This design was run with a modified .lib file in place of the original IHP SG13G2 PDK's. Gate delays, capacitances and power were changed (see the excerpt below), so these are not the results of the original IHP SG13G2. The PDK's .lef, .gds and wire RC files are unchanged.

`src/rtl/sort_frame_scheduler_pkg.sv`:
```
// Shared types and helpers for the sort frame scheduler: state encoding and counter sizing.
`default_nettype none

package sort_sched_pkg;

  typedef enum logic [2:0] {
    FILL   = 3'd0,
    CLEAR  = 3'd1,
    LAUNCH = 3'd2,
    WAIT   = 3'd3,
    DRAIN  = 3'd4
  } sched_state_t;

  // Width of a counter addressing n entries; never narrower than one bit.
  function automatic int cnt_width(input int n);
    return (n > 1) ? $clog2(n) : 1;
  endfunction

endpackage

`default_nettype wire

```
`src/rtl/sort_frame_scheduler.sv`:
```
// ============================================================================
// Module      : sort_frame_scheduler
// Description : Collects a frame of SIZE samples, runs the external bitonic
//               sorter on it and streams the ranked samples with their arrival
//               indices. Optional sorter watchdog: define SORT_TIMEOUT_EN.
// Revision    : 1.0 - initial release
// ============================================================================
`default_nettype none

module sort_frame_scheduler
  import sort_sched_pkg::*;
#(
  parameter int SIZE           = 4,
  parameter int NETWORK_WIDTH  = 8,
  parameter int INDEX_WIDTH    = cnt_width(SIZE),
  parameter int TIMEOUT_CYCLES = 256
) (
  input  logic                          clk,
  input  logic                          reset,
  input  logic                          in_valid,
  output logic                          in_ready,
  input  logic [NETWORK_WIDTH-1:0]      in_data,
  output logic                          out_valid,
  input  logic                          out_ready,
  output logic [NETWORK_WIDTH-1:0]      out_data,
  output logic [INDEX_WIDTH-1:0]        out_index,
  output logic                          out_last,
  output logic                          sorter_reset,
  output logic                          sorter_ready,
  output logic [SIZE*NETWORK_WIDTH-1:0] sorter_data_in,
  output logic [SIZE*INDEX_WIDTH-1:0]   sorter_index_in,
  input  logic [SIZE*NETWORK_WIDTH-1:0] sorter_data_out,
  input  logic [SIZE*INDEX_WIDTH-1:0]   sorter_index_out,
  input  logic                          sorter_done,
  output logic                          busy,
  output logic                          timeout_err
);

  localparam int                 C_CNT_W = cnt_width(SIZE);
  localparam logic [C_CNT_W-1:0] C_LAST  = C_CNT_W'(SIZE - 1);

  if ((SIZE < 2) || ((SIZE & (SIZE - 1)) != 0) || (TIMEOUT_CYCLES < 1)) begin : g_bad_params
    $error("sort_frame_scheduler: SIZE must be a power of two >= 2 and TIMEOUT_CYCLES >= 1");
  end

  sched_state_t             r_state;
  logic [C_CNT_W-1:0]       r_fill_cnt;
  logic [C_CNT_W-1:0]       r_ptr;
  logic [NETWORK_WIDTH-1:0] r_frame    [SIZE];
  logic [INDEX_WIDTH-1:0]   r_idx      [SIZE];
  logic [NETWORK_WIDTH-1:0] r_res_data [SIZE];
  logic [INDEX_WIDTH-1:0]   r_res_idx  [SIZE];
  logic                     r_sorter_reset;
  logic                     r_sorter_ready;
  logic                     r_out_valid;
  logic                     r_out_last;
  logic [NETWORK_WIDTH-1:0] r_out_data;
  logic [INDEX_WIDTH-1:0]   r_out_index;
  logic                     r_busy;
  logic [C_CNT_W-1:0]       w_ptr_next;

`ifdef SORT_TIMEOUT_EN
  localparam int                  C_WAIT_W = $clog2(TIMEOUT_CYCLES + 1);
  localparam logic [C_WAIT_W-1:0] C_WAIT_LAST = C_WAIT_W'(TIMEOUT_CYCLES - 1);

  logic [C_WAIT_W-1:0] r_wait_cnt;
  logic                r_abort;
  logic                r_timeout_err;

  assign timeout_err = r_timeout_err;
`else
  assign timeout_err = 1'b0;
`endif

  assign w_ptr_next = r_ptr + C_CNT_W'(1);

  // The only combinational output; gated by reset so nothing is accepted while held.
  assign in_ready     = reset && (r_state == FILL);
  assign out_valid    = r_out_valid;
  assign out_data     = r_out_data;
  assign out_index    = r_out_index;
  assign out_last     = r_out_last;
  assign sorter_reset = r_sorter_reset;
  assign sorter_ready = r_sorter_ready;
  assign busy         = r_busy;

  for (genvar g = 0; g < SIZE; g++) begin : g_lane
    assign sorter_data_in[g*NETWORK_WIDTH +: NETWORK_WIDTH] = r_frame[g];
    assign sorter_index_in[g*INDEX_WIDTH +: INDEX_WIDTH]    = r_idx[g];
  end

  always_ff @(posedge clk) begin
    if (!reset) begin
      r_state        <= FILL;
      r_fill_cnt     <= '0;
      r_ptr          <= '0;
      r_sorter_reset <= 1'b1;
      r_sorter_ready <= 1'b0;
      r_out_valid    <= 1'b0;
      r_out_last     <= 1'b0;
      r_out_data     <= '0;
      r_out_index    <= '0;
      r_busy         <= 1'b0;
      for (int i = 0; i < SIZE; i++) begin
        r_frame[i]    <= '0;
        r_idx[i]      <= '0;
        r_res_data[i] <= '0;
        r_res_idx[i]  <= '0;
      end
`ifdef SORT_TIMEOUT_EN
      r_wait_cnt     <= '0;
      r_abort        <= 1'b0;
      r_timeout_err  <= 1'b0;
`endif
    end else begin
      case (r_state)
        FILL: begin
          r_sorter_reset <= 1'b0;
          r_busy         <= 1'b0;
          if (in_valid) begin
            r_frame[r_fill_cnt] <= in_data;
            r_idx[r_fill_cnt]   <= INDEX_WIDTH'(r_fill_cnt);
            if (r_fill_cnt == C_LAST) begin
              r_fill_cnt     <= '0;
              r_state        <= CLEAR;
              r_sorter_reset <= 1'b1;
              r_busy         <= 1'b1;
            end else begin
              r_fill_cnt <= r_fill_cnt + C_CNT_W'(1);
            end
          end
        end

        CLEAR: begin
          r_sorter_reset <= 1'b0;
`ifdef SORT_TIMEOUT_EN
          if (r_abort) begin
            r_abort <= 1'b0;
            r_state <= FILL;
            r_busy  <= 1'b0;
          end else begin
            r_state        <= LAUNCH;
            r_sorter_ready <= 1'b1;
          end
`else
          r_state        <= LAUNCH;
          r_sorter_ready <= 1'b1;
`endif
        end

        LAUNCH: begin
          r_sorter_ready <= 1'b0;
          r_state        <= WAIT;
`ifdef SORT_TIMEOUT_EN
          r_wait_cnt     <= '0;
`endif
        end

        WAIT: begin
          if (sorter_done) begin
            for (int i = 0; i < SIZE; i++) begin
              r_res_data[i] <= sorter_data_out[i*NETWORK_WIDTH +: NETWORK_WIDTH];
              r_res_idx[i]  <= sorter_index_out[i*INDEX_WIDTH +: INDEX_WIDTH];
            end
            r_out_data  <= sorter_data_out[NETWORK_WIDTH-1:0];
            r_out_index <= sorter_index_out[INDEX_WIDTH-1:0];
            r_out_valid <= 1'b1;
            r_out_last  <= 1'b0;
            r_ptr       <= '0;
            r_state     <= DRAIN;
          end
`ifdef SORT_TIMEOUT_EN
          // Stalled sorter: drop the frame and recycle it through CLEAR back to FILL.
          else if (r_wait_cnt == C_WAIT_LAST) begin
            r_timeout_err  <= 1'b1;
            r_abort        <= 1'b1;
            r_sorter_reset <= 1'b1;
            r_state        <= CLEAR;
          end else begin
            r_wait_cnt <= r_wait_cnt + C_WAIT_W'(1);
          end
`endif
        end

        DRAIN: begin
          if (out_ready) begin
            if (r_ptr == C_LAST) begin
              r_out_valid <= 1'b0;
              r_out_last  <= 1'b0;
              r_ptr       <= '0;
              r_busy      <= 1'b0;
              r_state     <= FILL;
            end else begin
              r_ptr       <= w_ptr_next;
              r_out_data  <= r_res_data[w_ptr_next];
              r_out_index <= r_res_idx[w_ptr_next];
              r_out_last  <= (w_ptr_next == C_LAST);
            end
          end
        end

        default: begin
          r_state <= FILL;
        end
      endcase
    end
  end

endmodule

`default_nettype wire

```
`config.mk`:
```
export PLATFORM = ihp-sg13g2
export DESIGN_NAME = sort_frame_scheduler
export DESIGN_NICKNAME = d
export VERILOG_FILES = /design/src/rtl/sort_frame_scheduler_pkg.sv /design/src/rtl/sort_frame_scheduler.sv
export SDC_FILE = /design/constraint.sdc
export NUM_CORES = 1
export LEC_CHECK = 0
export ABC_AREA = 1
export BUFFER_PORTS_ARGS = -buffer_cell sg13g2_buf_2
export CAP_MARGIN = 20
export CORE_MARGIN = 20
export CORE_UTILIZATION = 50
export CTS_CLUSTER_SIZE = 7
export DETAILED_ROUTE_END_ITERATION = 6
export LIB_FILES = /design/modified/sg13g2_stdcell_typ_1p20V_25C.lib
export PLACE_DENSITY = 0.78
export SETUP_SLACK_MARGIN = 0.1
export SLEW_MARGIN = 20
export SYNTH_ARGS = -nofsm -noshare
export SYNTH_HDL_FRONTEND = slang
export SYNTH_SLANG_ARGS = --single-unit
```
`constraint.sdc`:
```
create_clock -name clk -period 1.1 [get_ports clk]
set_input_delay 0.22 -clock clk [delete_from_list [all_inputs] [get_ports clk]]
set_output_delay 0.22 -clock clk [all_outputs]
set_load 0.005 [all_outputs]
```
`ihp-sg13g2_excerpts/config.mk`:
```
# From ihp-sg13g2/config.mk (excerpt)
# A value set with ?= is a default, which the design's own settings replace.
export DONT_USE_CELLS += \
sg13g2_lgcp_1 \
sg13g2_sighold \
sg13g2_slgcp_1 \
sg13g2_dfrbp_2
export IO_PLACER_V ?= Metal2
export IO_PLACER_H ?= Metal3
export MIN_ROUTING_LAYER    ?= Metal2
export MAX_ROUTING_LAYER    ?= Metal5
```
`ihp-sg13g2_excerpts/tech.lef`:
```
# From ihp-sg13g2/lef/sg13g2_tech.lef (excerpt)
LAYER Metal1
  TYPE ROUTING ;
  DIRECTION HORIZONTAL ;
  PITCH 0.42 ;
  WIDTH 0.16 ;
END Metal1
LAYER Metal2
  TYPE ROUTING ;
  DIRECTION VERTICAL ;
  PITCH 0.48 ;
  WIDTH 0.20 ;
END Metal2
LAYER Metal3
  TYPE ROUTING ;
  DIRECTION HORIZONTAL ;
  PITCH 0.42 ;
  WIDTH 0.20 ;
END Metal3
LAYER Metal4
  TYPE ROUTING ;
  DIRECTION VERTICAL ;
  PITCH 0.48 ;
  WIDTH 0.20 ;
END Metal4
LAYER Metal5
  TYPE ROUTING ;
  DIRECTION HORIZONTAL ;
  PITCH 0.42 ;
  WIDTH 0.20 ;
END Metal5
# From ihp-sg13g2/lef/sg13g2_stdcell.lef (excerpt)
SITE CoreSite
  CLASS CORE ;
  SIZE 0.48 BY 3.78 ;
END CoreSite
```
`ihp-sg13g2_excerpts/setRC.tcl`:
```
# From ihp-sg13g2/setRC.tcl (excerpt)
# kohm/um and pF/um, for estimates until the routed wires are extracted.
set_layer_rc -layer Metal2 -resistance 2.53519E-03 -capacitance 1.69121E-04
set_layer_rc -layer Metal3 -resistance 1.54329E-03 -capacitance 1.82832E-04
set_layer_rc -layer Metal4 -resistance 6.31424E-04 -capacitance 1.66454E-04
set_layer_rc -layer Metal5 -resistance 6.84051E-04 -capacitance 8.57431E-05
set_wire_rc -signal -resistance 2.07259E-03 -capacitance 1.73072E-04
set_wire_rc -clock -resistance 2.48603E-03 -capacitance 1.44812E-04
```
`ihp-sg13g2_excerpts/modified/cells.lib`:
```
/* modified .lib (not the original values) */
/* Excerpt of the modified library that the flow read. Cells: for some kinds of gate, the type with
   the most instances after synthesis of run 1. Some cells of the worst setup path after synthesis
   of run 1 are included. Some of that path's arcs have their delay table, with only the index
   points near the path's slews and loads. The other tables are samples, cut to their first index
   points. Other cells, attributes and tables are omitted. */
/* /design/modified/sg13g2_stdcell_typ_1p20V_25C.lib (modified) */
library (sg13g2_stdcell_typ_1p20V_25C) {
  delay_model : table_lookup;
  capacitive_load_unit (1,pf);
  leakage_power_unit : "1pW";
  time_unit : "1ns";
  voltage_unit : "1V";
  nom_voltage : 1.2;
  power_lut_template (POWER_7x7ds1) {
    variable_1 : input_transition_time;
    variable_2 : total_output_net_capacitance;
  }
  lu_table_template (TIMING_DELAY_7x7ds1) {
    variable_1 : input_net_transition;
    variable_2 : total_output_net_capacitance;
  }
  power_lut_template (passive_POWER_7x1ds1) {
    variable_1 : input_transition_time;
  }
  cell (sg13g2_a21oi_1) {
    area : 9.072;
    cell_leakage_power : 60.6728;
    pin (Y) {
      direction : "output";
      function : "!((A1*A2)+B1)";
      timing () {
        related_pin : "A1";
        timing_sense : negative_unate;
        timing_type : combinational;
        cell_rise (TIMING_DELAY_7x7ds1) {
          index_1 ("0.0186, 0.0966");
          index_2 ("0.001, 0.0234");
          values ( \
            "0.0694271, 0.26448", \
            "0.107519, 0.31252" \
          );
        }
      }
    }
    pin (A1) {
      direction : "input";
      capacitance : 0.00325503;
      rise_capacitance : 0.00322479;
      fall_capacitance : 0.00328527;
    }
    pin (A2) {
      direction : "input";
      capacitance : 0.00329345;
      rise_capacitance : 0.00334349;
      fall_capacitance : 0.00324341;
    }
    pin (B1) {
      direction : "input";
      capacitance : 0.00310855;
      rise_capacitance : 0.0031847;
      fall_capacitance : 0.00303241;
    }
  }
  cell (sg13g2_buf_4) {
    area : 14.5152;
    cell_leakage_power : 155.183;
    pin (X) {
      direction : "output";
      function : "A";
    }
    pin (A) {
      direction : "input";
      capacitance : 0.0039613;
      rise_capacitance : 0.00412934;
      fall_capacitance : 0.00379327;
    }
  }
  cell (sg13g2_buf_8) {
    area : 23.5872;
    pin (X) {
      direction : "output";
      function : "A";
      timing () {
        related_pin : "A";
        timing_sense : positive_unate;
        timing_type : combinational;
        cell_fall (TIMING_DELAY_7x7ds1) {
          index_1 ("0.0186, 0.0966");
          index_2 ("0.001, 0.1872");
          values ( \
            "0.10843, 0.221164", \
            "0.172341, 0.287156" \
          );
        }
      }
    }
    pin (A) {
      direction : "input";
      capacitance : 0.00916538;
      rise_capacitance : 0.00931847;
      fall_capacitance : 0.00901231;
    }
  }
  cell (sg13g2_dfrbpq_1) {
    area : 48.9888;
    cell_leakage_power : 423.728;
    pin (Q) {
      direction : "output";
      function : "IQ";
      timing () {
        related_pin : "CLK";
        timing_sense : non_unate;
        timing_type : rising_edge;
        cell_rise (TIMING_DELAY_7x7ds1) {
          index_1 ("0.0186, 0.0966");
          index_2 ("0.0234, 0.039");
          values ( \
            "0.230418, 0.275467", \
            "0.27009, 0.315259" \
          );
        }
      }
    }
    pin (CLK) {
      direction : "input";
      capacitance : 0.00213265;
      rise_capacitance : 0.0022864;
      fall_capacitance : 0.00195328;
      internal_power () {
        rise_power (passive_POWER_7x1ds1) {
          index_1 ("0.0186, 0.0966");
          values ( \
            "0.0114887, 0.0110869" \
          );
        }
      }
    }
    pin (D) {
      direction : "input";
      capacitance : 0.00109311;
      rise_capacitance : 0.00108534;
      fall_capacitance : 0.00110088;
    }
    pin (RESET_B) {
      direction : "input";
      capacitance : 0.00391673;
      rise_capacitance : 0.00392437;
      fall_capacitance : 0.00391035;
    }
    ff (IQ,IQN) {
      clear : "RESET_B'";
      clocked_on : "CLK";
      next_state : "D";
    }
  }
  cell (sg13g2_inv_1) {
    area : 5.4432;
    cell_leakage_power : 39.692;
    pin (Y) {
      direction : "output";
      function : "!(A)";
      internal_power () {
        related_pin : "A";
        rise_power (POWER_7x7ds1) {
          index_1 ("0.0186, 0.0966, 0.174");
          index_2 ("0.001, 0.0234");
          values ( \
            "0.00147282, 0.00189395", \
            "0.00147238, 0.00165952", \
            "0.00165036, 0.0016055" \
          );
        }
      }
    }
    pin (A) {
      direction : "input";
      capacitance : 0.00289612;
      rise_capacitance : 0.00294839;
      fall_capacitance : 0.00284387;
    }
  }
  cell (sg13g2_inv_2) {
    area : 7.2576;
    pin (Y) {
      direction : "output";
      function : "!(A)";
      timing () {
        related_pin : "A";
        timing_sense : negative_unate;
        timing_type : combinational;
        cell_fall (TIMING_DELAY_7x7ds1) {
          index_1 ("0.0966, 0.174");
          index_2 ("0.001, 0.0468, 0.078");
          values ( \
            "0.0372977, 0.127801, 0.168994", \
            "0.0468288, 0.164797, 0.213217" \
          );
        }
      }
    }
    pin (A) {
      direction : "input";
      capacitance : 0.00573163;
      rise_capacitance : 0.00583416;
      fall_capacitance : 0.00562908;
    }
  }
  cell (sg13g2_nand2_1) {
    area : 7.2576;
    cell_leakage_power : 75.5584;
    pin (Y) {
      direction : "output";
      function : "!(A*B)";
      internal_power () {
        related_pin : "B";
        rise_power (POWER_7x7ds1) {
          index_1 ("0.0186, 0.0966, 0.174");
          index_2 ("0.001, 0.0234, 0.039");
          values ( \
            "0.00241687, 0.00259967, 0.00256909", \
            "0.00222786, 0.00243101, 0.00243744", \
            "0.002372, 0.0023546, 0.00240058" \
          );
        }
      }
    }
    pin (A) {
      direction : "input";
      capacitance : 0.00314566;
      rise_capacitance : 0.00319113;
      fall_capacitance : 0.0031002;
    }
    pin (B) {
      direction : "input";
      capacitance : 0.00324615;
      rise_capacitance : 0.00337467;
      fall_capacitance : 0.00311762;
    }
  }
  cell (sg13g2_nand2b_2) {
    area : 14.5152;
    pin (Y) {
      direction : "output";
      function : "!(!A_N*B)";
      timing () {
        related_pin : "B";
        timing_sense : negative_unate;
        timing_type : combinational;
        cell_rise (TIMING_DELAY_7x7ds1) {
          index_1 ("0.0186, 0.0966, 0.174");
          index_2 ("0.001, 0.0468, 0.078");
          values ( \
            "0.0222679, 0.0951606, 0.142793", \
            "0.0425329, 0.142155, 0.191457", \
            "0.0523901, 0.179083, 0.234304" \
          );
        }
      }
    }
    pin (A_N) {
      direction : "input";
      capacitance : 0.00239765;
      rise_capacitance : 0.00243298;
      fall_capacitance : 0.00236234;
    }
    pin (B) {
      direction : "input";
      capacitance : 0.00612107;
      rise_capacitance : 0.00622213;
      fall_capacitance : 0.00602;
    }
  }
  cell (sg13g2_nor2_1) {
    area : 7.2576;
    cell_leakage_power : 37.3156;
    pin (Y) {
      direction : "output";
      function : "!(A+B)";
      timing () {
        related_pin : "A";
        timing_sense : negative_unate;
        timing_type : combinational;
        cell_rise (TIMING_DELAY_7x7ds1) {
          index_1 ("0.0186, 0.0966");
          index_2 ("0.001, 0.0234");
          values ( \
            "0.0755062, 0.311251", \
            "0.118099, 0.367272" \
          );
        }
      }
    }
    pin (A) {
      direction : "input";
      capacitance : 0.00231092;
      rise_capacitance : 0.00228926;
      fall_capacitance : 0.00233258;
    }
    pin (B) {
      direction : "input";
      capacitance : 0.00221849;
      rise_capacitance : 0.00227451;
      fall_capacitance : 0.00216246;
    }
  }
  cell (sg13g2_o21ai_1) {
    area : 9.072;
    cell_leakage_power : 103.845;
    pin (Y) {
      direction : "output";
      function : "!((A1+A2)*B1)";
      timing () {
        related_pin : "A1";
        timing_sense : negative_unate;
        timing_type : combinational;
        cell_rise (TIMING_DELAY_7x7ds1) {
          index_1 ("0.0186, 0.0966");
          index_2 ("0.001, 0.0234, 0.039");
          values ( \
            "0.112294, 0.375693, 0.556053", \
            "0.160185, 0.430134, 0.610969" \
          );
        }
      }
    }
    pin (A1) {
      direction : "input";
      capacitance : 0.00350641;
      rise_capacitance : 0.00360275;
      fall_capacitance : 0.00341008;
    }
    pin (A2) {
      direction : "input";
      capacitance : 0.00347422;
      rise_capacitance : 0.00366864;
      fall_capacitance : 0.00327981;
    }
    pin (B1) {
      direction : "input";
      capacitance : 0.00333802;
      rise_capacitance : 0.0034316;
      fall_capacitance : 0.00324443;
    }
  }
  cell (sg13g2_tiehi) {
    area : 7.2576;
    cell_leakage_power : 31.9364;
    pin (L_HI) {
      direction : "output";
      function : "1";
    }
  }
}
```
Results with the modified .lib:
## Word-level counts from Yosys, hierarchy flattened

Memories as Yosys holds them, arrays and structs flattened.
Cells that the tools add are included.

| storage, ports and cells | value |
|---|---|
| input port bits | 53 |
| bits in registers | 22 |
| output and inout bits | 57 |
| memory bits (writable) | 80 |
| memories | 4 |

| operators by class | value |
|---|---|
| equality and inequality tests | 13 |
| mux-type cells | 55 |
| add/subtract/negate cells | 2 |
| bitwise operators | 8 |
| reductions and logical operators | 14 |

Memory list:

| name | words | bits a word | rd ports | clocked after Yosys merged registers in | wr ports | line | source |
|---|---|---|---|---|---|---|---|
| r_frame | 4 | 8 | 4 | 0 | 4 | sort_frame_scheduler.sv:49 | `logic [NETWORK_WIDTH-1:0] r_frame [SIZE];` |
| r_res_data | 4 | 8 | 1 | 0 | 4 | sort_frame_scheduler.sv:51 | `logic [NETWORK_WIDTH-1:0] r_res_data [SIZE];` |
| r_idx | 4 | 2 | 4 | 0 | 4 | sort_frame_scheduler.sv:50 | `logic [INDEX_WIDTH-1:0] r_idx [SIZE];` |
| r_res_idx | 4 | 2 | 1 | 0 | 4 | sort_frame_scheduler.sv:52 | `logic [INDEX_WIDTH-1:0] r_res_idx [SIZE];` |

Operators by type and width:

| operator | count |
|---|---|
| 8-bit 2-to-1 mux | 8 |
| 2-bit 2-to-1 mux | 14 |
| 1-bit 2-to-1 mux | 19 |
| 8-bit case mux with 2 select lines | 1 |
| 3-bit 2-to-1 mux | 5 |
| 3-bit case mux with 5 select lines | 1 |
| 2-bit != test, second input constant | 5 |
| 1-bit case mux with 2 select lines | 5 |
| 1-bit OR | 8 |
| 2-bit case mux with 2 select lines | 2 |
| 4-bit AND reduction | 2 |
| 2-bit nonzero test | 4 |
| 8-bit OR reduction | 1 |
| 2-bit equality test, second input constant | 3 |
| 3-bit by 2-bit equality test with 1-bit output, second input constant | 2 |
| 3-bit AND reduction | 2 |
| 5-bit AND reduction | 1 |
| 2-bit by 1-bit adder with 2-bit output, second input constant | 2 |
| 3-bit by 1-bit equality test with 1-bit output, second input constant | 1 |
| 3-bit equality test, second input constant | 1 |
| 3-bit zero test | 1 |
| 2-bit by 1-bit != test with 1-bit output, second input constant | 1 |
| 2-bit AND reduction | 1 |
| 2-bit OR reduction | 1 |
| 1-bit logical AND | 1 |

## Logic depth before layout (Yosys ltp)

Gate-level depths: netlist of run 1.

| depth | value |
|---|---|
| depth in word-level cells | 6 |
| gate-level depth with buffers | 13 |

## Least setup slack after synthesis of run 1

Ideal clock, no wire load.

| timing path | value |
|---|---|
| path kind | reg2reg |
| start | reg r_state[1] |
| end | reg r_out_data[7], in the netlist out_data[7] |
| arrival | 1.119 ns |
| path slack | -0.141 ns |
| stages on the path, launching flop included | 14 |
| setup time | 0.123 ns |
| path through | dfrbpq_1 -> inv_2 -> nand3_1 -> buf_4 -> inv_4 -> nand2b_2 -> nand2_2 -> inv_4 -> nand2_2 -> buf_8 -> nand2_2 -> nand2_1 -> nand2_1 -> inv_1 |

| between the ends | value |
|---|---|
| longest elaborated chain between the ends | 3 |
| elaborated cells between the ends (all ways) | 8 |
| those cells by class | 5 x eq/ne; 1 x mux; 2 x reduce/logical |

Ends and longest elaborated chain:

| item | line | source |
|---|---|---|
| start: declaration | sort_frame_scheduler.sv:46 | `sched_state_t r_state;` |
| start signal: assignment | sort_frame_scheduler.sv:94 | `r_state <= FILL;` |
| start signal: assignment | sort_frame_scheduler.sv:125 | `r_state <= CLEAR;` |
| start signal: assignment | sort_frame_scheduler.sv:146 | `r_state <= LAUNCH;` |
| 3-bit equality test or 3-bit by 2-bit equality test with 1-bit output (tied branches) | sort_frame_scheduler.sv:116 | `case (r_state)` |
| 2-bit != test (no line) or 2-bit nonzero test (tied branches) | - |  |
| 4-bit AND reduction (no line) | - |  |
| end signal: assignment | sort_frame_scheduler.sv:165 | `r_out_data <= sorter_data_out[NETWORK_WIDTH-1:0];` |
| end signal: assignment | sort_frame_scheduler.sv:195 | `r_out_data <= r_res_data[w_ptr_next];` |
| end: declaration | sort_frame_scheduler.sv:57 | `logic [NETWORK_WIDTH-1:0] r_out_data;` |

Parallel ways exist; a longest one is shown, timed or not.
A chain may end at the register's enable or synchronous reset.

## Worst setup path in the final report of run 1

| timing path | value |
|---|---|
| start | reg r_state[0] |
| end | out in_ready |

| between the ends | value |
|---|---|
| longest elaborated chain between the ends | 2 |

Ends and longest elaborated chain:

| item | line | source |
|---|---|---|
| 3-bit zero test | sort_frame_scheduler.sv:78 | `assign in_ready = reset && (r_state == FILL);` |
| 1-bit logical AND | sort_frame_scheduler.sv:78 |  |
| end: declaration | sort_frame_scheduler.sv:21 | `output logic in_ready,` |

No other way between the ends.

## Cells and area after synthesis of run 1, for the excerpt's cell types

Cells by type:

| cell | count | area (um2) |
|---|---|---|
| nand2_1 | 229 | 1662.0 |
| dfrbpq_1 | 102 | 4996.9 |
| inv_1 | 100 | 544.3 |
| o21ai_1 | 45 | 408.2 |
| buf_4 | 18 | 261.3 |
| inv_2 | 10 | 72.6 |
| nor2_1 | 3 | 21.8 |
| buf_8 | 2 | 47.2 |
| nand2b_2 | 1 | 14.5 |
| a21oi_1 | 1 | 9.1 |
| tiehi | 1 | 7.3 |
| other types (10) | 133 | 1253.8 |
| all cells | 645 | 9298.8 |

## Worst setup path after synthesis of run 1, arc by arc

Ideal clock, no wire load.

| start of the path | value |
|---|---|
| path kind | reg2reg |
| clock arrival at the launching flip-flop | 0.0000 ns |

Arc by arc:

| cell | pins | transitions | input slew (ns) | load (pF) | arc delay (ns) | arrival at the output (ns) |
|---|---|---|---|---|---|---|
| dfrbpq_1 | CLK -> Q | rise -> rise | 0.0000 | 0.0240 | 0.2228 | 0.2228 |
| inv_2 | A -> Y | rise -> fall | 0.1099 | 0.0063 | 0.0499 | 0.2727 |
| nand3_1 | A -> Y | fall -> rise | 0.0339 | 0.0041 | 0.0437 | 0.3164 |
| buf_4 | A -> X | rise -> rise | 0.0514 | 0.0198 | 0.1787 | 0.4950 |
| inv_4 | A -> Y | rise -> fall | 0.0658 | 0.0179 | 0.0428 | 0.5378 |
| nand2b_2 | B -> Y | fall -> rise | 0.0302 | 0.0157 | 0.0500 | 0.5878 |
| nand2_2 | A -> Y | rise -> fall | 0.0539 | 0.0111 | 0.0677 | 0.6555 |
| inv_4 | A -> Y | fall -> rise | 0.0565 | 0.0223 | 0.0462 | 0.7017 |
| nand2_2 | A -> Y | rise -> fall | 0.0399 | 0.0146 | 0.0716 | 0.7733 |
| buf_8 | A -> X | fall -> fall | 0.0650 | 0.0599 | 0.1826 | 0.9559 |
| nand2_2 | A -> Y | fall -> rise | 0.0671 | 0.0034 | 0.0398 | 0.9957 |
| nand2_1 | B -> Y | rise -> fall | 0.0297 | 0.0031 | 0.0522 | 1.0479 |
| nand2_1 | A -> Y | fall -> rise | 0.0376 | 0.0030 | 0.0372 | 1.0851 |
| inv_1 | A -> Y | rise -> fall | 0.0609 | 0.0011 | 0.0337 | 1.1188 |

| end of the path | value |
|---|---|
| arrival | 1.1188 ns |
| required time | 0.9774 ns |
| path slack | -0.1414 ns |

Results with the modified .lib:
==> results of run 1 <==
[worst max-delay path: stages (launching register included)]
cell and delay (ps):
dfrbpq_2 220, nor2_2 140, nand2_1 110, inv_2 60
buf_8 130, nand2_2 60, inv_2 40, buf_2 130
[layer usage]
metal / vias to the layer above / share of wire, % / wire [um] / track usage (%)
Metal5: - / 0 / 0 / 0
Metal4: 0 / 5.6 / 1320 / 0.322
Metal3: 213 / 37 / 8650 / 13.1
Metal2: 2342 / 57 / 13300 / 26.5
Metal1: 2746 / - / - / -
[sequential cells by signal, indices dropped and copies added, names as in the netlist, 2 cells and up]
name and count:
out_data 8, out_index 2, r_fill_cnt 2, r_frame 32
r_idx 8, r_ptr 2, r_res_data 32, r_res_idx 8
r_state 3
[final cells by class]
type                    instances  area share [%]
flip-flops and latches        102            35.6
repair buffers                308            27.2
multi-input cells             392            23.5
tie cells                     103            5.24
inverters                     115            4.89
clock buffers                  32            3.51
[timing repair]
item	4_1_cts	5_1_grt
pin swaps	9	9
setup endpoints to repair	156	158
resized for setup	66	56
setup buffers	49	17
hold buffers	49	0
endpoints found under the hold margin	81	0
[metrics by stage]
stage	setup WS [ps]	TNS, ps	cell area [sq um]	power, uW
3_5_place_dp	-372	-25110	11700	7080
2_1_floorplan	-107	-6670	10300	6530
6_report	-655	-52990	14300	9760
4_1_cts	-607	-46100	13800	9400
3_3_place_gp	-357	-23780	11700	7030
5_1_grt	-764	-68050	14300	10100
[power breakdown]
part	internal [uW]	total, uW	switching [uW]
Combinational	998	1870	870
Sequential	5640	5790	155
Clock	1210	2100	886
Total	7850	9760	1910
[kinds of logic after synthesis]
group	after synthesis	synth area share, %
DFF	102	53.7
and+or+nand+nor	346	29.8
buffers and inverters	149	11.8
other	2	0.156
AOI/OAI and AO/OA	46	4.49
[path summary, 6_finish.rpt]
check | startpoint | endpoint | cells after the start
setup reg to reg | r_state[1]$_SDFFE_PN0P_ | r_res_data[2][4]$_SDFFCE_PN0P_ | 8
setup / recovery | r_state[0]$_SDFFE_PN0P_ | in_ready | 7
hold reg to reg | r_frame[0][1]$_SDFFCE_PN0P_ | r_frame[0][1]$_SDFFCE_PN0P_ | 2
hold / removal | reset | r_fill_cnt[0]$_SDFFE_PN0P_ | 4
[cell usage in the layout (no fill, tap or decap), types with 4 or more instances in the layout]
master | synthesis | final
buf_1 | 3 | 110
dlygate4sd3_1 | 0 | 49
buf_2 | 11 | 101
inv_4 | 5 | 7
buf_8 | 2 | 71
buf_4 | 18 | 7
dfrbpq_1 | 102 | 59
dfrbpq_2 | 0 | 43
inv_1 | 100 | 96
nand3_1 | 87 | 87
nand2_1 | 229 | 186
o21ai_1 | 45 | 45
nand2_2 | 18 | 61
tiehi | 1 | 102
nand4_1 | 4 | 4
inv_2 | 10 | 11
==> impl_metrics.py, run 1 <==
metrics = {
    "status": {
        "status": "finished with violations",
        "violations": "max-fanout violations, negative setup slack",
    },
    "clocking": {
        "cts_num_sinks": 102,
        "numCtsBuffers": 17,
        "ctsLongestPathBuffers": 2,
        "cts.htree.levels": 4,
        "cts.root.buffer_cell": "buf_4",
        "cts.reportedPaths.clkPinSlew_ps": 70,
        "tritoncts": "built",
        "clock_latency_ps": 650,
    },
    "sta": {
        "hold_viol_final": 0,
        "finalClockSkew_ps": 7.32,
        "worst_slew_pin_slew_ps": 346,
        "fanout_violations": 1,
        "timing.final.setup_violations": 157,
        "post-route-min-period_ps": 1760,
        "setup_slack_ps": -655,
        "holdWs_ps": 68.6,
        "report.final.slew_viol_count": 0,
        "final_min_period_over_clock_period_pct": 160,
        "grt_setup_unrepaired": "true",
        "relSlewSlack_pct": 86.2,
        "achievable-frequency_mhz": 570,
    },
    "global_routing": {
        "grt-ovfl-total": 0,
        "grt_use_total_pct": 9.58,
        "grt_pass1_wl_um": 34100,
        "pin_count_of_the_biggest_net_entering_global_routing": 17,
        "vias_in_the_first_global_route": 5154,
        "grt_antenna_before_repair": 0,
    },
    "placement": {
        "routabilityCongestion": 0.559,
        "buffer_ports.inserted": 108,
        "dpl.hpwl_um": 16000,
        "placed_cells": 907,
    },
    "cells_and_area": {
        "filler_cell_count": 691,
        "drive_gt1_share_pct": 29.4,
        "final_net_count": 1092,
        "area.sequential_sq_mm": 0.00507,
        "antenna_cells_inserted": 0,
        "multiInputGateArea_sq_mm": 0.00335,
        "finish.cell_count_without_fillers": 1052,
        "areaGrowthSynthToFinish_pct": 53.3,
        "final_util_pct": 79.3,
    },
    "yosys": {
        "synthMostInstantiatedCell": "nand2_1",
        "yosysSeqAreaShare_pct": 53.7,
        "top_cells_by_area_synth": "dfrbpq_1, nand2_1, nand3_1, inv_1, o21ai_1",
        "post_synth.cell_area_avg_sq_um": 14.4,
        "synth_commonest_cells": "nand2_1, dfrbpq_1, inv_1",
        "yosysWarnings": 1,
        "netlist.area_leader.share_pct": 53.7,
        "syn-cell-area_sq_mm": 0.00930,
        "post_synth_inst_count": 645,
        "synth_seq_cells": 102,
        "synth_largest_area_cell": "dfrbpq_1",
        "commonest_register_cell_after_synthesis": "dfrbpq_1",
        "synth_cell_type_count": 21,
    },
    "routing": {
        "detail_route.vias_per_cell": 5.04,
        "routedWlPerCell_um": 22.1,
        "drt_antenna_net_count": 0,
        "drc": 0,
        "drt_wl_total_um": 23300,
        "route.vias.total": 5301,
        "initial_detailed_routing_violation_count": 320,
        "drtPass1Iterations": 5,
    },
    "die": {
        "dieWidth_um": 176,
        "placeableCoreArea_sq_mm": 0.0180,
        "start_util_pct": 51.7,
        "rows": 35,
        "die-area_sq_mm": 0.0311,
        "taps": 0,
        "floorplan.io_pins": 110,
        "die_height_um": 176,
    },
    "power_and_ir_drop": {
        "vdd_drop_max_mv": 13.5,
        "cellPowerDensity_mw_per_mm2": 685,
        "p_leak_uw": 0.222,
    },
    "worst_setup_path": {
        "cp_data_required_time_ps": 880,
        "path_class": "register to output pin",
        "path_max_fanout": 2,
        "setup.worst_path.start_class": "register",
        "critical_path_arrival_ps": 1540,
        "crit_path_end_kind": "output pin",
        "r2r_setup_slack_ps": -610,
    },
    "hold_path": {
        "min_delay_path_class": "primary input to register",
    },
    "flow_run": {
        "max-cap-violations": 0,
    },
}
No activity file was read; power rests on OpenSTA's default activity.
==> inputs of run 2 (changes only) <==
--- a/config.mk
+++ b/config.mk
@@ -13,6 +13,7 @@
 export CTS_CLUSTER_SIZE = 7
 export DETAILED_ROUTE_END_ITERATION = 6
 export LIB_FILES = /design/modified/sg13g2_stdcell_typ_1p20V_25C.lib
+export MAX_ROUTING_LAYER = Metal4
 export PLACE_DENSITY = 0.78
 export SETUP_SLACK_MARGIN = 0.1
 export SLEW_MARGIN = 20
Results with the modified .lib:
==> run 2 against run 1 <==
  * The flow still finishes with violations (max-fanout violations, negative setup slack)
  * Clock skew grew 2.1 ps
  * Die area is the same
  * Worst hold slack gained 2.3 ps
  * Total power is essentially flat
  * Utilization is essentially flat
  * Critical path depth is the same
  * Fmax is essentially flat
  * Setup slack lost 0.89 ps
  * Wire length grew 0.28%
  * Non-clock buffer count grew 1
  * Flip-flop and latch count is the same
==> impl_metrics.py, run 2 (synthesis gave the netlist of run 1 again) <==
metrics = {
    "cells_and_area": {
        "filler_cell_count": 691,
        "final_net_count": 1093,
        "final_util_pct": 79.4,
        "finish.cell_count_without_fillers": 1053,
        "layout_common_cells": "nand2_1, buf_1, tiehi",
        "areaGrowthSynthToFinish_pct": 53.4,
        "antenna_cells_inserted": 0,
        "layout.cells.most_common": "nand2_1",
        "reg.largest.list": "r_frame x32, r_res_data x32",
        "final_cell_area_sq_mm": 0.0143,
        "drive_gt1_share_pct": 29.2,
    },
    "die": {
        "taps": 0,
        "die-area_sq_mm": 0.0311,
        "start_util_pct": 51.7,
        "rows": 35,
        "floorplan.io_pins": 110,
        "dieWidth_um": 176,
        "die_height_um": 176,
        "placeableCoreArea_sq_mm": 0.0180,
    },
    "placement": {
        "routabilityCongestion": 0.698,
        "buffer_ports.inserted": 108,
        "dp_slack_ps": -372,
        "placed_cells": 907,
        "place_area_sq_mm": 0.0117,
        "dpl.hpwl_um": 16000,
    },
    "routing": {
        "detail_route.vias_per_cell": 5.02,
        "routedWlPerCell_um": 22.2,
        "drt_wl_total_um": 23400,
        "drc": 0,
        "drt_antenna_net_count": 0,
        "route.vias.total": 5285,
        "drtPass1Iterations": 4,
        "initial_detailed_routing_violation_count": 330,
    },
    "worst_setup_path": {
        "critical_path_buf_inv_count": 4,
        "cp_slowest_cell": "dfrbpq_2",
        "critical_path_arrival_ps": 1540,
        "cp_data_required_time_ps": 880,
        "cpPeakStageDelay_ps": 210,
        "path_max_fanout": 2,
        "r2r_setup_slack_ps": -610,
        "crit_path_cell_trace": "nor2_2, nand2_1, inv_2, buf_8, nand2_2, inv_2, buf_2",
        "critPathMostFrequentCell": "inv_2",
        "path_class": "register to output pin",
        "critPathTopFamily": "buffers and inverters",
        "setup.worst_path.start_class": "register",
        "crit_path_end_kind": "output pin",
    },
    "sta": {
        "setup_slack_ps": -656,
        "post-route-min-period_ps": 1760,
        "relSlewSlack_pct": 86.1,
        "report.final.slew_viol_count": 0,
        "final_min_period_over_clock_period_pct": 160,
        "finalClockSkew_ps": 9.39,
        "timing.final.setup_violations": 157,
        "achievable-frequency_mhz": 569,
        "worst_slew_pin_slew_ps": 348,
        "hold_viol_final": 0,
        "fanout_violations": 1,
        "grt_setup_unrepaired": "true",
    },
    "power_and_ir_drop": {
        "p_leak_uw": 0.222,
        "cellPowerDensity_mw_per_mm2": 684,
        "power.share.switching_pct": 19.5,
        "vdd_drop_max_mv": 13.5,
        "power_uw": 9750,
        "seq_power_share_pct": 59.4,
        "clock_network_power_share_pct": 21.4,
        "combinationalPowerShare_pct": 19.2,
        "p_int_uw": 7850,
        "switching_power_uw": 1910,
    },
    "clocking": {
        "numCtsBuffers": 17,
        "cts.htree.levels": 4,
        "cts_num_sinks": 102,
        "ctsLongestPathBuffers": 2,
        "clock_latency_ps": 650,
        "cts.root.buffer_cell": "buf_4",
        "tritoncts": "built",
        "cts.reportedPaths.clkPinSlew_ps": 70,
    },
    "global_routing": {
        "grt_pass1_wl_um": 34100,
        "vias_in_the_first_global_route": 5190,
        "pin_count_of_the_biggest_net_entering_global_routing": 17,
        "grt-ovfl-total": 0,
        "grt_antenna_before_repair": 0,
        "grt_use_total_pct": 13.3,
    },
    "flow_run": {
        "max-cap-violations": 0,
    },
    "hold_path": {
        "min_delay_path_class": "primary input to register",
    },
    "status": {
        "violations": "max-fanout violations, negative setup slack",
        "status": "finished with violations",
    },
}
==> run 2: cell types whose count changed in the layout (fill, tap and decap cells not counted) <==
cell and delta:
buf_1 +2, buf_2 -1
==> run 2: final timing paths <==
| path | from | end | cells after the start |
|---|---|---|---|
| max reg2reg | r_state[1]$_SDFFE_PN0P_ | r_res_data[2][4]$_SDFFCE_PN0P_ | 8 |
| min | reset | r_fill_cnt[0]$_SDFFE_PN0P_ | 4 |
| min reg2reg | r_frame[0][1]$_SDFFCE_PN0P_ | r_frame[0][1]$_SDFFCE_PN0P_ | 2 |
| max | r_state[0]$_SDFFE_PN0P_ | in_ready | 7 |
==> run 2: power groups by stage <==
stage / clock, uW / combinational [uW] / sequential [uW]
floorplan: 0 / 685 / 5840
global placement: 0 / 1170 / 5850
detailed placement: 0 / 1210 / 5870
CTS: 2130 / 1510 / 5750
global route: 2260 / 2030 / 5810
finish: 2090 / 1870 / 5800
==> run 2: area by class of cell <==
| type | count | area [sq um] | share of cell area [%] |
|---|---|---|---|
| flip-flops and latches | 102 | 5070 | 35.6 |
| inverters | 115 | 697 | 4.89 |
| clock buffers | 32 | 501 | 3.51 |
| tie cells | 103 | 748 | 5.24 |
| repair buffers | 309 | 3890 | 27.3 |
| multi-input cells | 392 | 3350 | 23.5 |
==> run 2: timing repair <==
item	in CTS	in global routing
gates cloned	0	0
hold buffers	49	0
endpoints found under the setup margin	156	158
pin swaps	9	7
resized for setup	66	55
hold endpoints to repair	81	0
setup buffers	49	17
==> run 2: per-layer routing <==
| layer | track usage, % | up-vias | wire, um |
|---|---|---|---|
| Metal5 | - | - | 0 |
| Metal4 | 0.322 | 0 | 1250 |
| Metal3 | 13.2 | 203 | 8690 |
| Metal2 | 26.5 | 2335 | 13400 |
| Metal1 | - | 2747 | - |
==> run 2: worst reg2reg max path, stage delays in order (launching register included) <==
cell	delay [ps]
dfrbpq_2	230
buf_2	170
nand3_1	150
inv_2	60
nand3_1	240
buf_8	290
buf_1	150
buf_4	140
o21ai_1	130
==> run 2: stage by stage <==
stage | TNS [ps] | hold WS [ps]
floorplan | -6670 | 283
global placement | -23780 | 287
detailed placement | -25110 | 293
CTS | -46100 | 27.7
global route | -67610 | 51.1
finish | -52830 | 70.9
==> inputs of run 3 (changes only) <==
--- a/config.mk
+++ b/config.mk
@@ -16,6 +16,7 @@
 export MAX_ROUTING_LAYER = Metal4
 export PLACE_DENSITY = 0.78
 export SETUP_SLACK_MARGIN = 0.1
+export SKIP_LAST_GASP = 1
 export SLEW_MARGIN = 20
 export SYNTH_ARGS = -nofsm -noshare
 export SYNTH_HDL_FRONTEND = slang
Results with the modified .lib:
==> run 3 against run 2 <==
  * The flow still finishes with violations (max-fanout violations, negative setup slack)
  * First-iteration DRC count shrank 4.2%
  * Worst hold slack got worse by 2.0 ps
  * Setup slack hardly changed
  * Via count is 0.28% higher
  * Combinational power is essentially flat
  * Fmax hardly changed
  * Wire length fell by 0.50%
  * Highest routed layer unchanged
==> impl_metrics.py, run 3 (synthesis gave the netlist of run 1 again) <==
metrics = {
    "placement": {
        "routabilityCongestion": 0.698,
        "buffer_ports.inserted": 108,
        "placed_cells": 907,
        "dpl.hpwl_um": 16000,
    },
    "sta": {
        "setup_tns_ps": -53500,
        "hold_viol_final": 0,
        "report.final.slew_viol_count": 0,
        "final_min_period_over_clock_period_pct": 160,
        "grt_setup_unrepaired": "true",
        "fanout_violations": 1,
        "worst_slew_pin_slew_ps": 357,
        "relSlewSlack_pct": 85.8,
        "setup_slack_ps": -657,
        "holdWs_ps": 68.9,
        "finalClockSkew_ps": 8.89,
        "timing.final.setup_violations": 157,
        "achievable-frequency_mhz": 569,
        "post-route-min-period_ps": 1760,
    },
    "status": {
        "violations": "max-fanout violations, negative setup slack",
        "status": "finished with violations",
    },
    "hold_path": {
        "min_delay_path_class": "primary input to register",
    },
    "routing": {
        "wl_metal2_um": 13200,
        "route.vias.total": 5300,
        "drtPass1Iterations": 4,
        "metal3_wirelength_um": 8720,
        "drt_wl_total_um": 23200,
        "drc": 0,
        "initial_detailed_routing_violation_count": 316,
        "detail_route.vias_per_cell": 5.04,
        "wl_metal4_um": 1330,
        "drt_antenna_net_count": 0,
        "routedWlPerCell_um": 22.1,
    },
    "global_routing": {
        "grt_antenna_before_repair": 0,
        "pin_count_of_the_biggest_net_entering_global_routing": 17,
        "grt_pass1_wl_um": 34000,
        "grt-ovfl-total": 0,
        "vias_in_the_first_global_route": 5176,
        "grt_use_total_pct": 13.2,
    },
    "power_and_ir_drop": {
        "clock_network_power_share_pct": 21.6,
        "switching_power_uw": 1900,
        "combinationalPowerShare_pct": 18.9,
        "p_int_uw": 7840,
        "vdd_drop_max_mv": 31.2,
        "power.share.switching_pct": 19.5,
        "seq_power_share_pct": 59.5,
        "p_leak_uw": 0.220,
        "cellPowerDensity_mw_per_mm2": 682,
    },
    "worst_setup_path": {
        "path_class": "register to register",
        "critical_path_arrival_ps": 2260,
        "crit_path_end_kind": "register",
        "cp_data_required_time_ps": 1600,
        "path_max_fanout": 8,
        "setup.worst_path.start_class": "register",
    },
    "die": {
        "die-area_sq_mm": 0.0311,
        "dieWidth_um": 176,
        "die_height_um": 176,
        "placeableCoreArea_sq_mm": 0.0180,
        "start_util_pct": 51.7,
        "rows": 35,
        "taps": 0,
        "floorplan.io_pins": 110,
    },
    "cells_and_area": {
        "drive_gt1_share_pct": 29.4,
        "antenna_cells_inserted": 0,
        "layout.cells.most_common": "nand2_1",
        "layout_common_cells": "nand2_1, buf_1, tiehi",
        "reg.largest.list": "r_frame x32, r_res_data x32",
        "final_net_count": 1092,
        "finish.cell_count_without_fillers": 1052,
        "areaGrowthSynthToFinish_pct": 53.6,
        "final_util_pct": 79.5,
    },
    "flow_run": {
        "max-cap-violations": 0,
    },
    "clocking": {
        "tritoncts": "built",
        "cts.root.buffer_cell": "buf_4",
        "cts.htree.levels": 4,
        "ctsLongestPathBuffers": 2,
        "numCtsBuffers": 17,
        "cts.reportedPaths.clkPinSlew_ps": 70,
        "clock_latency_ps": 650,
        "cts_num_sinks": 102,
    },
}
run 3: power by group through the flow:
stage	clock (uW)	sequential, uW	combinational [uW]
after floorplan	0	5840	685
after global placement	0	5850	1170
after detailed placement	0	5870	1210
after CTS	2130	5750	1510
after global routing	2270	5800	2010
final	2100	5790	1850
run 3: through the flow:
| step | total power, uW | instance area [sq um] | worst slack [ps] |
|---|---|---|---|
| floorplan | 6530 | 10300 | -107 |
| global placement | 7030 | 11700 | -357 |
| detailed placement | 7080 | 11700 | -372 |
| CTS | 9390 | 13800 | -607 |
| global route | 10100 | 14300 | -779 |
| finish | 9740 | 14300 | -657 |
run 3: worst paths after layout:
check	slack [ps]	endpoint	depth (start not counted)	from
worst max-delay path	-660	r_res_data[2][4]$_SDFFCE_PN0P_	8	r_state[1]$_SDFFE_PN0P_
worst min-delay path	70	r_res_idx[0][1]$_SDFFCE_PN0P_	5	reset
worst max register to register	-660	r_res_data[2][4]$_SDFFCE_PN0P_	8	r_state[1]$_SDFFE_PN0P_
worst min register to register	340	r_frame[0][1]$_SDFFCE_PN0P_	2	r_frame[0][1]$_SDFFCE_PN0P_
run 3: worst max-delay path, cell delays in order, from the launching register on:
cell,delay (ps)
dfrbpq_2,220
buf_2,160
nand3_1,160
inv_2,60
nand3_1,270
buf_8,310
buf_1,150
buf_4,140
o21ai_1,130
run 3: timing repair:
action                                 4_1_cts  5_1_grt
setup endpoints to repair                  156      158
setup buffers                               49       16
pin swaps                                    6       13
endpoints found under the hold margin       81        0
resized for setup                           63       62
hold buffers                                49        0
run 3: metal layers:
metal	part of all wire [%]	up-vias	GRT usage [%]
Metal1	-	2748	-
Metal2	57	2350	26.4
Metal3	38	202	13.1
Metal4	5.7	0	0.205
Metal5	0	-	-
run 3: final cells by class:
class                   count  area (sq um)
fillers                   701          3690
clock buffers              32           501
repair buffers            308          3920
multi-input cells         392          3350
flip-flops and latches    102          5070
inverters                 115           697
tie cells                 103           748
